### src/rtl/ysyx_22051013_ctrl_fsm_pkg.sv
`default_nettype none
// ============================================================================
// Module      : ysyx_22051013_ctrl_fsm_pkg
// Description : Shared definitions for the multi-cycle core control FSM:
//               3-bit state encodings (also used by debug/trace logic),
//               the default handshake timeout and a counter-width helper.
// Revision    : 1.0 - initial release
// ============================================================================
package ysyx_22051013_ctrl_fsm_pkg;

    // State encodings. The numeric values are visible on state_o, so trace
    // tooling may rely on them; do not renumber.
    typedef enum logic [2:0] {
        ST_IDLE   = 3'd0,
        ST_FETCH  = 3'd1,
        ST_DECODE = 3'd2,
        ST_EXEC   = 3'd3,
        ST_MEM    = 3'd4,
        ST_WB     = 3'd5,
        ST_HALT   = 3'd6,
        ST_ERR    = 3'd7
    } state_t;

    // Default maximum number of wait cycles for a memory handshake.
    localparam int c_timeout_default = 255;

    // Wait-counter width: at least 8 bits, wider if the timeout needs it.
    function automatic int cnt_width(input int timeout);
        return (timeout < 256) ? 8 : $clog2(timeout + 1);
    endfunction

endpackage
`default_nettype wire

### src/rtl/ysyx_22051013_ctrl_fsm.sv
`default_nettype none
// ============================================================================
// Module      : ysyx_22051013_ctrl_fsm
// Description : Multi-cycle control FSM for a simple core.
//               IDLE -> FETCH -> DECODE -> EXEC -> [MEM] -> WB -> FETCH ...
//               ebreak in DECODE parks the machine in HALT; a memory
//               handshake that exceeds TIMEOUT wait cycles parks it in ERR.
//               Both terminal states are left only through reset.
// Ports       : clk          - core clock, rising edge
//               rst          - asynchronous reset, active low
//               imem_req     - instruction fetch request (FETCH)
//               imem_ready   - fetch data valid
//               ir_we        - latch fetched instruction into IR
//               dec_is_mem   - decoded instruction accesses data memory
//               dec_is_store - decoded instruction is a store
//               dec_jump     - decoded instruction redirects the PC
//               dec_ebreak   - decoded instruction is ebreak
//               dmem_req     - data memory request (MEM)
//               dmem_we      - data memory store strobe
//               dmem_ready   - data memory access complete
//               rf_we        - register file write enable (WB)
//               pc_we        - PC update strobe (WB)
//               pc_sel       - 1: jump target, 0: PC+4
//               halted       - ebreak reached (sticky)
//               err          - handshake timeout (sticky)
//               state_o      - current state encoding for debug/trace
// Revision    : 1.0 - initial release
// ============================================================================
module ysyx_22051013_ctrl_fsm
    import ysyx_22051013_ctrl_fsm_pkg::*;
#(
    parameter int TIMEOUT = c_timeout_default
) (
    input  logic       clk,
    input  logic       rst,
    output logic       imem_req,
    input  logic       imem_ready,
    output logic       ir_we,
    input  logic       dec_is_mem,
    input  logic       dec_is_store,
    input  logic       dec_jump,
    input  logic       dec_ebreak,
    output logic       dmem_req,
    output logic       dmem_we,
    input  logic       dmem_ready,
    output logic       rf_we,
    output logic       pc_we,
    output logic       pc_sel,
    output logic       halted,
    output logic       err,
    output logic [2:0] state_o
);

    localparam int                 c_cnt_w   = cnt_width(TIMEOUT);
    localparam logic [c_cnt_w-1:0] c_timeout = c_cnt_w'(TIMEOUT);

    state_t             r_state;
    state_t             w_state_nxt;
    logic [c_cnt_w-1:0] r_cnt;
    logic [c_cnt_w-1:0] w_cnt_nxt;
    logic               w_timeout;

    // The counter holds the number of unanswered request cycles already
    // spent in the current FETCH/MEM visit. Ready in the cycle where it
    // equals TIMEOUT still completes the handshake normally.
    assign w_timeout = (r_cnt >= c_timeout);

    always_ff @(posedge clk or negedge rst) begin
        if (!rst) begin
            r_state <= ST_IDLE;
            r_cnt   <= '0;
        end else begin
            r_state <= w_state_nxt;
            r_cnt   <= w_cnt_nxt;
        end
    end

    // Next-state and output decode. The counter defaults to zero, so it is
    // automatically cleared on every entry to FETCH or MEM; it only counts
    // while a request stays unanswered in one of those states.
    always_comb begin
        w_state_nxt = r_state;
        w_cnt_nxt   = '0;
        imem_req    = 1'b0;
        ir_we       = 1'b0;
        dmem_req    = 1'b0;
        dmem_we     = 1'b0;
        rf_we       = 1'b0;
        pc_we       = 1'b0;
        pc_sel      = 1'b0;
        halted      = 1'b0;
        err         = 1'b0;

        case (r_state)
            ST_IDLE: begin
                w_state_nxt = ST_FETCH;
            end

            ST_FETCH: begin
                imem_req = 1'b1;
                if (imem_ready) begin
                    ir_we       = 1'b1;
                    w_state_nxt = ST_DECODE;
                end else if (w_timeout) begin
                    w_state_nxt = ST_ERR;
                end else begin
                    w_cnt_nxt = r_cnt + 1'b1;
                end
            end

            ST_DECODE: begin
                w_state_nxt = dec_ebreak ? ST_HALT : ST_EXEC;
            end

            ST_EXEC: begin
                w_state_nxt = dec_is_mem ? ST_MEM : ST_WB;
            end

            ST_MEM: begin
                dmem_req = 1'b1;
                dmem_we  = dec_is_store;
                if (dmem_ready) begin
                    w_state_nxt = ST_WB;
                end else if (w_timeout) begin
                    w_state_nxt = ST_ERR;
                end else begin
                    w_cnt_nxt = r_cnt + 1'b1;
                end
            end

            ST_WB: begin
                pc_we       = 1'b1;
                pc_sel      = dec_jump;
                rf_we       = ~dec_is_store;
                w_state_nxt = ST_FETCH;
            end

            ST_HALT: begin
                halted = 1'b1;
            end

            ST_ERR: begin
                err = 1'b1;
            end

            default: begin
                w_state_nxt = ST_IDLE;
            end
        endcase
    end

    assign state_o = r_state;

endmodule
`default_nettype wire

### config.mk
export PLATFORM = asap7
export DESIGN_NAME = ysyx_22051013_ctrl_fsm
export DESIGN_NICKNAME = d
export VERILOG_FILES = /design/src/rtl/ysyx_22051013_ctrl_fsm_pkg.sv /design/src/rtl/ysyx_22051013_ctrl_fsm.sv
export SDC_FILE = /design/constraint.sdc
export NUM_CORES = 1
export LEC_CHECK = 0
export ABC_CLOCK_PERIOD_IN_PS = 222
export BUFFER_PORTS_ARGS = -buffer_cell BUFx2_ASAP7_75t_R
export CORE_MARGIN = 3
export CORE_UTILIZATION = 46
export CORNER = TC
export CTS_CLUSTER_SIZE = 16
export DETAILED_ROUTE_END_ITERATION = 8
export MAX_ROUTING_LAYER = M5
export PLACE_DENSITY = 0.75
export SLEW_MARGIN = 5
export SYNTH_ARGS = -nofsm -noshare
export SYNTH_HDL_FRONTEND = slang
export SYNTH_SLANG_ARGS = --single-unit
### constraint.sdc
# times in ps, capacitances in fF
create_clock -name clk -period 222 [get_ports clk]
set_input_delay 22.2 -clock clk [delete_from_list [all_inputs] [get_ports clk]]
set_output_delay 22.2 -clock clk [all_outputs]
set_load 5 [all_outputs]
### asap7_excerpts/config.mk
# Some lines of asap7/config.mk
# A value set with ?= is a default, which the design's own settings replace.
export DONT_USE_CELLS          = *x1p*_ASAP7* *xp*_ASAP7*
export DONT_USE_CELLS          += SDF* ICG*
export IO_PLACER_H             ?= M4
export IO_PLACER_V             ?= M5
export PLACE_DENSITY ?= 0.60
export MIN_ROUTING_LAYER       ?= M2
export MIN_CLK_ROUTING_LAYER   ?= M4
export MAX_ROUTING_LAYER       ?= M7
### asap7_excerpts/tech.lef
# Some lines of asap7/lef/asap7_tech_1x_201209.lef
LAYER M2
  TYPE ROUTING ;
  DIRECTION HORIZONTAL ;
  WIDTH 0.018 ;
  PITCH 0.045 0.036 ;
END M2
LAYER M3
  TYPE ROUTING ;
  DIRECTION VERTICAL ;
  PITCH 0.036 ;
  WIDTH 0.018 ;
END M3
LAYER M4
  TYPE ROUTING ;
  DIRECTION HORIZONTAL ;
  PITCH 0.048 ;
  WIDTH 0.024 ;
END M4
LAYER M5
  TYPE ROUTING ;
  DIRECTION VERTICAL ;
  PITCH 0.048 ;
  WIDTH 0.024 ;
END M5
LAYER M6
  TYPE ROUTING ;
  DIRECTION HORIZONTAL ;
  PITCH 0.064 ;
  WIDTH 0.032 ;
END M6
LAYER M7
  TYPE ROUTING ;
  DIRECTION VERTICAL ;
  PITCH 0.064 ;
  WIDTH 0.032 ;
  TYPE ROUTING ;
  DIRECTION VERTICAL ;
END M7
# Some lines of asap7/lef/asap7sc7p5t_28_R_1x_220121a.lef
SITE asap7sc7p5t
  CLASS CORE ;
  SIZE 0.054 BY 0.270 ;
END asap7sc7p5t
### asap7_excerpts/setRC.tcl
# Some lines of asap7/setRC.tcl
# Resistance in kohm and capacitance in fF, per um of wire. Final timing uses extracted values instead.
set_layer_rc -layer M2 -resistance 4.62311E-02 -capacitance 1.84542E-01
set_layer_rc -layer M3 -resistance 3.63251E-02 -capacitance 1.53955E-01
set_layer_rc -layer M4 -resistance 2.03083E-02 -capacitance 1.89434E-01
set_layer_rc -layer M5 -resistance 1.93005E-02 -capacitance 1.71593E-01
set_layer_rc -layer M6 -resistance 1.18619E-02 -capacitance 1.76146E-01
set_layer_rc -layer M7 -resistance 1.25311E-02 -capacitance 1.47030E-01
set_wire_rc -signal -resistance 3.23151E-02 -capacitance 1.73323E-01
set_wire_rc -clock -resistance 5.13971E-02 -capacitance 1.44549E-01
### asap7_excerpts/cells.lib
/* Excerpt of the cell library that the flow read, with its values unchanged. Cells: for some kinds
   of gate, the type with the most total area after synthesis of run 1. It also covers part of the
   worst setup path after layout of run 1. Some of that path's arcs have their delay table, in full.
   Units and nominal conditions, the same in each file, are given once. Everything else is left out.
   */
/* asap7/lib/NLDM/asap7sc7p5t_INVBUF_RVT_TT_nldm_220122.lib.gz */
library (asap7sc7p5t_INVBUF_RVT_TT_nldm_211120) {
  delay_model : table_lookup;
  capacitive_load_unit (1,ff);
  leakage_power_unit : "1pW";
  time_unit : "1ps";
  voltage_unit : "1V";
  nom_temperature : 25;
  nom_voltage : 0.7;
  operating_conditions (PVT_0P7V_25C) {
    process : 1;
    temperature : 25;
    voltage : 0.7;
  }
  lu_table_template (delay_template_7x7_x1) {
    variable_1 : input_net_transition;
    variable_2 : total_output_net_capacitance;
  }
  cell (BUFx3_ASAP7_75t_R) {
    area : 0.08748;
    pin (Y) {
      direction : output;
      function : "A";
      timing () {
        related_pin : "A";
        timing_sense : positive_unate;
        timing_type : combinational;
        cell_rise (delay_template_7x7_x1) {
          index_1 ("5, 10, 20, 40, 80, 160, 320");
          index_2 ("1.44, 2.88, 5.76, 11.52, 23.04, 46.08, 92.16");
          values ( \
            "15.3359, 17.743, 21.9643, 29.8402, 45.2127, 75.7325, 136.685", \
            "17.108, 19.5031, 23.7218, 31.6066, 46.9681, 77.5072, 138.462", \
            "20.3993, 22.7706, 26.961, 34.7612, 50.1283, 80.6707, 141.619", \
            "25.6271, 28.069, 32.3295, 40.228, 55.5787, 85.9752, 146.954", \
            "32.6833, 35.2581, 39.5581, 47.4627, 62.842, 93.3083, 154.336", \
            "41.9449, 44.8229, 49.3642, 57.2867, 72.6131, 103.187, 164.469", \
            "53.6869, 56.99, 62.0785, 70.2437, 85.4655, 115.86, 176.886" \
          );
        }
      }
    }
    pin (A) {
      direction : input;
      capacitance : 0.62959;
    }
  }
  cell (INVx1_ASAP7_75t_R) {
    area : 0.04374;
    pin (Y) {
      direction : output;
      function : "!A";
      timing () {
        related_pin : "A";
        timing_sense : negative_unate;
        timing_type : combinational;
        cell_rise (delay_template_7x7_x1) {
          index_1 ("5, 10, 20, 40, 80, 160, 320");
          index_2 ("0.72, 1.44, 2.88, 5.76, 11.52, 23.04, 46.08");
          values ( \
            "6.90715, 9.84125, 15.5755, 26.9756, 49.6911, 95.0852, 185.841", \
            "8.69936, 11.6159, 17.3129, 28.738, 51.4415, 96.774, 187.526", \
            "11.5932, 15.2686, 21.1646, 32.4575, 55.0418, 100.506, 191.151", \
            "15.6899, 20.6986, 28.2361, 39.9619, 62.513, 107.798, 198.791", \
            "21.0838, 28.1233, 38.7407, 54.3196, 77.9532, 123.03, 213.516", \
            "28.5652, 38.3047, 53.061, 74.7708, 106.1, 154.007, 243.749", \
            "38.8422, 52.0426, 72.259, 102.852, 146.785, 210.057, 305.864" \
          );
        }
      }
    }
    pin (A) {
      direction : input;
      capacitance : 0.619928;
    }
  }
}
/* asap7/lib/NLDM/asap7sc7p5t_OA_RVT_TT_nldm_211120.lib.gz */
library (asap7sc7p5t_OA_RVT_TT_nldm_211120) {
  cell (OAI21x1_ASAP7_75t_R) {
    area : 0.11664;
    leakage_power () {
      value : 140.085;
    }
    pin (Y) {
      direction : output;
      function : "(!A1 * !A2) + (!B)";
    }
    pin (A1) {
      direction : input;
      capacitance : 1.1124;
    }
    pin (A2) {
      direction : input;
      capacitance : 0.952497;
    }
    pin (B) {
      direction : input;
      capacitance : 1.25069;
    }
  }
}
/* asap7/lib/NLDM/asap7sc7p5t_SEQ_RVT_TT_nldm_220123.lib */
library (asap7sc7p5t_SEQ_RVT_TT_nldm_220123) {
  lu_table_template (delay_template_7x7) {
    variable_1 : input_net_transition;
    variable_2 : total_output_net_capacitance;
  }
  cell (DFFASRHQNx1_ASAP7_75t_R) {
    area : 0.37908;
    leakage_power () {
      value : 288.555;
    }
    pin (QN) {
      direction : output;
      function : "IQN";
      timing () {
        related_pin : "CLK";
        timing_sense : non_unate;
        timing_type : rising_edge;
        cell_fall (delay_template_7x7) {
          index_1 ("5, 10, 20, 40, 80, 160, 320");
          index_2 ("0.72, 1.44, 2.88, 5.76, 11.52, 23.04, 46.08");
          values ( \
            "52.3163, 58.133, 67.2161, 80.6453, 102.26, 141.037, 216.121", \
            "54.0278, 59.8579, 68.9454, 82.3745, 103.994, 142.767, 217.848", \
            "57.3852, 63.2169, 72.3062, 85.7377, 107.359, 146.133, 221.215", \
            "63.0432, 68.8819, 77.9739, 91.4094, 113.046, 151.79, 226.828", \
            "71.2421, 77.1001, 86.1947, 99.6339, 121.274, 160.028, 235.072", \
            "82.509, 88.3227, 97.4044, 110.844, 132.466, 171.227, 246.26", \
            "97.6352, 103.419, 112.47, 125.896, 147.549, 186.348, 261.403" \
          );
        }
      }
    }
    pin (CLK) {
      direction : input;
      capacitance : 0.462899;
    }
    pin (D) {
      direction : input;
      capacitance : 0.561679;
    }
    pin (RESETN) {
      direction : input;
      capacitance : 0.73979;
    }
    pin (SETN) {
      direction : input;
      capacitance : 1.07945;
    }
    ff (IQN,IQNN) {
      clear : "!SETN";
      clocked_on : "CLK";
      next_state : "!D";
      preset : "!RESETN";
    }
  }
}
/* asap7/lib/NLDM/asap7sc7p5t_SIMPLE_RVT_TT_nldm_211120.lib.gz */
library (asap7sc7p5t_SIMPLE_RVT_TT_nldm_211120) {
  cell (AND3x1_ASAP7_75t_R) {
    area : 0.08748;
    leakage_power () {
      value : 100.76;
    }
    pin (Y) {
      direction : output;
      function : "(A * B * C)";
    }
    pin (A) {
      direction : input;
      capacitance : 0.589755;
    }
    pin (B) {
      direction : input;
      capacitance : 0.553015;
    }
    pin (C) {
      direction : input;
      capacitance : 0.55229;
    }
  }
  cell (NAND2x1_ASAP7_75t_R) {
    area : 0.08748;
    leakage_power () {
      value : 91.2355;
    }
    pin (Y) {
      direction : output;
      function : "(!A) + (!B)";
    }
    pin (A) {
      direction : input;
      capacitance : 0.990183;
    }
    pin (B) {
      direction : input;
      capacitance : 0.990331;
    }
  }
  cell (OR3x1_ASAP7_75t_R) {
    area : 0.08748;
    leakage_power () {
      value : 98.7865;
    }
    pin (Y) {
      direction : output;
      function : "(A) + (B) + (C)";
    }
    pin (A) {
      direction : input;
      capacitance : 0.591509;
    }
    pin (B) {
      direction : input;
      capacitance : 0.553062;
    }
    pin (C) {
      direction : input;
      capacitance : 0.553348;
    }
  }
}
Cells and area after synthesis of run 1, for the excerpt's cell types
Instances and area: DFFASRHQNx1 (count 11, area 4.170 um^2); AND3x1 (count 10, area 0.875 um^2); NAND2x1 (count 4, area 0.350 um^2); OAI21x1 (count 3, area 0.350 um^2); OR3x1 (count 4, area 0.350 um^2); INVx1 (count 7, area 0.306 um^2); other types (15) (count 28, area 2.712 um^2); all cells (count 67, area 9.112 um^2).

Worst setup path after layout of run 1, arc by arc
Loads are pin plus wire capacitance. Wire resistance can move a delay away from a plain table lookup.

Path type: reg2out. Launch clock arrival: 41.3 ps.

Arcs: DFFASRHQNx1 (timing arc CLK to QN, edges rise to fall, wire delay to the input 0.0 ps, slew at the input 21.8 ps, load 3.51 fF, cell delay 75.6 ps); BUFx3 (timing arc A to Y, edges fall to fall, wire delay to the input 0.2 ps, slew at the input 43.2 ps, load 2.58 fF, cell delay 30.7 ps); OR4x1 (timing arc D to Y, edges fall to fall, wire delay to the input 0.1 ps, slew at the input 11.8 ps, load 1.03 fF, cell delay 39.7 ps); INVx1 (timing arc A to Y, edges fall to rise, wire delay to the input 0.1 ps, slew at the input 16.2 ps, load 0.64 fF, cell delay 10.1 ps); BUFx3 (timing arc A to Y, edges rise to rise, wire delay to the input 0.0 ps, slew at the input 10.7 ps, load 5.28 fF, cell delay 22.8 ps).

Data arrival time: 221.6 ps. Required time: 199.8 ps. Path slack: -21.8 ps.

==> results of run 1 <==
## worst max-delay path, stage by stage (launching register included)
cell         delay, ps
DFFASRHQNx1         76
BUFx3               31
OR4x1               40
INVx1               10
BUFx3               23
## final cells by class
cell class / instances / share of cell area, %
tap: 30 / 5.61
timing repair buffer: 50 / 30.4
multi-input combinational: 43 / 28.7
clock buffer: 4 / 1.87
sequential: 11 / 26.8
inverter: 10 / 3.55
tie: 11 / 3.09
## kinds of logic after synthesis
logic type,Yosys count
simple gates,31
compound gates,10
xor+xnor,2
other cells,1
flops,11
buf+inv,12
## through the flow
step	setup TNS (ps)	hold slack, ps	power [mW]	worst slack [ps]	instances
6_report	-188	6.35	0.375	-21.8	159
5_1_grt	-287	5.08	0.387	-28.8	159
4_1_cts	-112	7.40	0.362	-21.8	156
3_5_place_dp	-6.03	26.1	0.267	-4.87	140
3_3_place_gp	-3.13	26.3	0.264	-2.65	140
2_1_floorplan	-143	1.04	0.201	-21.3	77
## repair_timing
item | in CTS | in global routing
setup buffers | 10 | 5
setup endpoints to repair | 12 | 17
pin swaps | 8 | 9
hold buffers | 2 | 0
gates cloned | 0 | 0
resized for setup | 27 | 5
endpoints found under the hold margin | 11 | 0
## per-layer routing
layer / wire length, um / vias to the layer above
M5: 15 / 0
M6: 0 / 0
M3: 145 / 65
M2: 88 / 478
M4: 32 / 19
M1: - / 338
M7: 0 / -
## cell usage after synthesis
| master | n | share of area, % |
|---|---|---|
| DFFASRHQNx1 | 11 | 46 |
| XOR2x2 | 2 | 3.5 |
| OR3x1 | 4 | 3.8 |
| AND3x1 | 10 | 9.6 |
| AO221x1 | 1 | 1.6 |
| OA211x2 | 2 | 2.6 |
| OR2x2 | 2 | 1.9 |
| INVx3 | 2 | 1.6 |
| OR4x1 | 2 | 2.2 |
| TIEHIx1 | 1 | 0.48 |
| INVx2 | 1 | 0.64 |
| INVx1 | 7 | 3.4 |
| OR5x1 | 1 | 1.3 |
| AOI21x1 | 1 | 1.3 |
| AND3x2 | 1 | 1.1 |
| NAND2x1 | 4 | 3.8 |
| AO21x1 | 2 | 1.9 |
| AO32x1 | 1 | 1.3 |
| BUFx2 | 2 | 1.6 |
| OAI21x1 | 3 | 3.8 |
| AND2x2 | 7 | 6.7 |
## sequential cells by signal (all words and copies together), names as in the netlist
signal and cells:
r_cnt 8, state_o 3
## worst max path at each step
stage                            end  slack, ps  depth (start not counted)
after floorplan           state_o[2]        -21                          4
after global placement    state_o[2]         -3                          4
after detailed placement  state_o[2]         -5                          4
after CTS                     pc_sel        -22                          5
after global routing          pc_sel        -29                          5
final                          rf_we        -22                          4
## power breakdown
part	switching, mW	total [mW]	internal [mW]	leakage [nW]
combinational	0.127	0.269	0.142	13.0
sequential	0.0103	0.0670	0.0566	1.66
clock	0.0209	0.0391	0.0182	0.273
total	0.158	0.375	0.217	14.9
==> results.yml, run 1 <==
status:
  status: "finished with violations"
  violations: "setup timing"
sta:
  max_slew_margin_pct: 84.5
  hold_viol_final: 0
  worst_pin_slew_ps: 49.6
  setup_violations: 20
  fin_crit_sh_pct: 110
  timing.final.max_slew_violations: 0
  fmax_mhz: 4100
  clock_skew_ps: 2.54
  fin_ws_ps: -21.8
  fin_crit_ps: 244
  rsz0062_at_grt: "true"
final_layout:
  nets: 138
  seq_area_um2: 4.17
  fillers: 75
  mostFrequentLayoutCells: "BUFx3 (30), BUFx2 (15), DFFASRHQNx1 (11), TIEHIx1 (11), AND3x1 (10)"
  drive_above_1_share_pct: 56.6
  final_util_pct: 88.0
  antennaDiodeCount: 0
  area_delta_synth_final_pct: 71.0
  final_common_cell: "BUFx3"
  multi_input_area_um2: 4.48
  design_area_um2: 15.6
critical_path:
  reg2reg_from: "r_cnt[3]"
  path_class: "reg2out"
  cp.arrival_ps: 222
  path_max_fanout: 3
  critPathLaunchType: "flop"
  endpoint_kind: "output pin"
  r2r_end: "r_cnt[7]"
  startpoint: "state_o[0]"
  cp.required_ps: 200
  worst-r2r-cell-count: 5
  r2r_slack_ps: -12
cts:
  clock_latency_ps: 42
  cts.root.buffer_cell: "BUFx2"
  cts_buffers: 3
  cts_max_path_buffers: 2
  htree_levels: 1
  cts_tree: "built"
  numClockSinks: 11
  path_clk_slew_ps: 22
grt:
  use_m4_pct: 1.63
  use_m3_pct: 6.48
  top_usage_layer: "M3"
  gr-usage-m2_pct: 5.78
  grt_pass1_vias: 813
  grt_max_degree: 12
  grt_use_total_pct: 4.04
  grt_overflow_total: 0
  grt_pass1_wl_um: 424
flow_run:
  drv_cap: 0
place:
  dpl.hpwl_um: 195
  placed_area_um2: 13.2
  gp_congestion: 0.510
  portBuffers: 19
floorplanning:
  dieArea_um2: 109
  chipWidth_um: 10.5
  ioPinCount: 20
  row_count: 15
  die_h_um: 10.5
  initial_core_util_pct: 51.4
  core_area_um2: 17.7
synth:
  ys_seq_elements: 11
  yosysUniqueCellTypes: 21
  yosys.area_share.adder_pct: 0
  yosys.area_share.simple_pct: 30.6
  synthesis.area_per_instance_um2: 0.136
  synth_comb_area_leader: "simple AND/OR/NAND/NOR gates"
  synth-xor-area-share_pct: 3.52
  netlist_instances: 67
  synth_warnings: 1
  synth_compound_area_share_pct: 12.5
  yosysSeqAreaShare_pct: 45.8
  netlist_area_um2: 9.11
route:
  wirelength_um: 281
  drc_errors: 0
  drt_iter0_drc: 6
  antenna_left: 0
  vias: 900
  drt_first_pass_iters: 2
  wl_per_cell_um: 1.77
  vias_per_cell: 5.66
power_and_ir_drop:
  p_per_area_mw_per_mm2: 24100
  p_leak_nw: 14.9
  ir_drop_mv: 6.78
hold_path:
  min_path_type: "in2async"
(Power assumes the default switching activity.)
==> inputs of run 2 (changes only) <==
--- a/config.mk
+++ b/config.mk
@@ -5,15 +5,15 @@
 export SDC_FILE = /design/constraint.sdc
 export NUM_CORES = 1
 export LEC_CHECK = 0
-export ABC_CLOCK_PERIOD_IN_PS = 222
 export BUFFER_PORTS_ARGS = -buffer_cell BUFx2_ASAP7_75t_R
+export CORE_ASPECT_RATIO = 0.8
 export CORE_MARGIN = 3
-export CORE_UTILIZATION = 46
+export CORE_UTILIZATION = 44
 export CORNER = TC
 export CTS_CLUSTER_SIZE = 16
 export DETAILED_ROUTE_END_ITERATION = 8
 export MAX_ROUTING_LAYER = M5
-export PLACE_DENSITY = 0.75
+export PLACE_DENSITY = 0.72
 export SLEW_MARGIN = 5
 export SYNTH_ARGS = -nofsm -noshare
 export SYNTH_HDL_FRONTEND = slang
==> results.yml, run 2 (same netlist as run 1, synthesis figures left out) <==
final_layout:
  mostFrequentLayoutCells: "BUFx3 (28), BUFx2 (14), DFFASRHQNx1 (11), TIEHIx1 (11)"
  fin_cells: 155
  final_util_pct: 81.1
  drive_above_1_share_pct: 55.9
  design_area_um2: 15.4
  antennaDiodeCount: 0
  regMostFlops: "r_cnt"
  final_common_cell: "BUFx3"
  multi_input_area_um2: 4.48
  largest_register_ffs: 8
  fillers: 89
  seq_area_um2: 4.17
  nets: 136
  area_delta_synth_final_pct: 69.0
place:
  portBuffers: 19
  placed_area_um2: 13.0
  gp_congestion: 0.508
  place_inst: 137
  dpl.hpwl_um: 210
  dp_slack_ps: -8.27
sta:
  hold_slack_ps: 10.9
  fin_ws_ps: -17.9
  rsz0062_at_grt: "true"
  hold_viol_final: 0
  timing.final.max_slew_violations: 0
  worst_pin_slew_ps: 48.9
  totalNegativeSetupSlack_ps: -152
  fin_crit_ps: 240
  setup_violations: 19
  fin_crit_sh_pct: 108
  fmax_mhz: 4170
  clock_skew_ps: 3.42
  max_slew_margin_pct: 84.7
cts:
  numClockSinks: 11
  cts_max_path_buffers: 2
  path_clk_slew_ps: 22
  cts_buffers: 3
  clock_latency_ps: 40
  htree_levels: 1
  cts.root.buffer_cell: "BUFx2"
  cts_tree: "built"
power_and_ir_drop:
  ir_drop_mv: 9.35
  finalPower_mw: 0.375
  p_sw_mw: 0.156
  pwr-share-comb_pct: 72.0
  p_int_mw: 0.219
  swShare_pct: 41.5
  p_per_area_mw_per_mm2: 24400
  p_seq_share_pct: 18.1
  p_leak_nw: 14.7
  clkPwrFrac_pct: 9.9
route:
  wl_m3_um: 142
  wirelength_um: 275
  vias: 852
  m2Wirelength_um: 86
  drc_errors: 0
  dr_wl_m4_um: 24
  top_layer: "M5"
  drt_first_pass_iters: 2
  antenna_left: 0
  vias_per_cell: 5.50
  wl_per_cell_um: 1.77
  drt_iter0_drc: 10
critical_path:
  path_max_fanout: 3
  critPathLaunchType: "flop"
  endpoint_kind: "output pin"
  r2r_slack_ps: -11
  cp.required_ps: 200
  worst-r2r-cell-count: 5
  cp.arrival_ps: 218
  path_class: "reg2out"
  startpoint: "state_o[2]"
  reg2reg_from: "r_cnt[4]"
  r2r_end: "r_cnt[7]"
grt:
  grt_pass1_vias: 789
  grt_use_total_pct: 3.73
  grt_pass1_wl_um: 398
  grt_overflow_total: 0
  grt_max_degree: 12
floorplanning:
  core_area_um2: 19.0
  ioPinCount: 20
  chipWidth_um: 11.1
  die_h_um: 10.1
  dieArea_um2: 112
  initial_core_util_pct: 48.0
  row_count: 14
flow_run:
  drv_cap: 0
hold_path:
  min_path_type: "in2async"
status:
  violations: "setup timing"
  status: "finished with violations"
## run 2: changes by cell type in the layout (fill, tap and decap cells not counted)
cell,delta
INVx2,+1
INVx4,-1
BUFx2,-1
BUFx3,-2
BUFx6f,+1
## run 2: what timing repair did
action                     CTS  global route
setup buffers                9             5
hold endpoints to repair    11             0
setup endpoints to repair   12            22
pin swaps                    8             8
hold buffers                 2             0
gates resized for setup     24             7
## run 2: how the worst max path moves through the flow
stage                            end  cells past startpoint
after CTS                     pc_sel                      5
after floorplan           state_o[2]                      4
final                         pc_sel                      5
after detailed placement  state_o[2]                      4
after global routing          pc_sel                      5
after global placement    state_o[2]                      4
## run 2: critical path: stages, from the launching register on
cell and delay (ps):
DFFASRHQNx1 76, INVx3 15, BUFx6f 19, AND3x1 26, AND2x2 22, BUFx6f 19
## run 2: power groups by stage
stage	Combinational [mW]	Clock, mW	Sequential, mW
CTS	0.250	0.0371	0.0679
floorplan	0.129	0	0.0721
global route	0.279	0.0392	0.0687
detailed placement	0.199	0	0.0723
finish	0.270	0.0371	0.0677
global placement	0.196	0	0.0717
## run 2: area by class of cell
cell class	instances	share of cell area, %
clock buffers	4	1.89
inverters	10	3.41
multi-input cells	43	29.1
flip-flops and latches	11	27.1
well taps	28	5.30
tie cells	11	3.12
repair buffers	48	30.1
## run 2: routing by layer
layer	up-vias	GRT usage (%)
M1	334	-
M2	440	5.22
M3	59	5.96
M4	19	1.14
M5	0	1.62
M6	0	-
M7	-	-
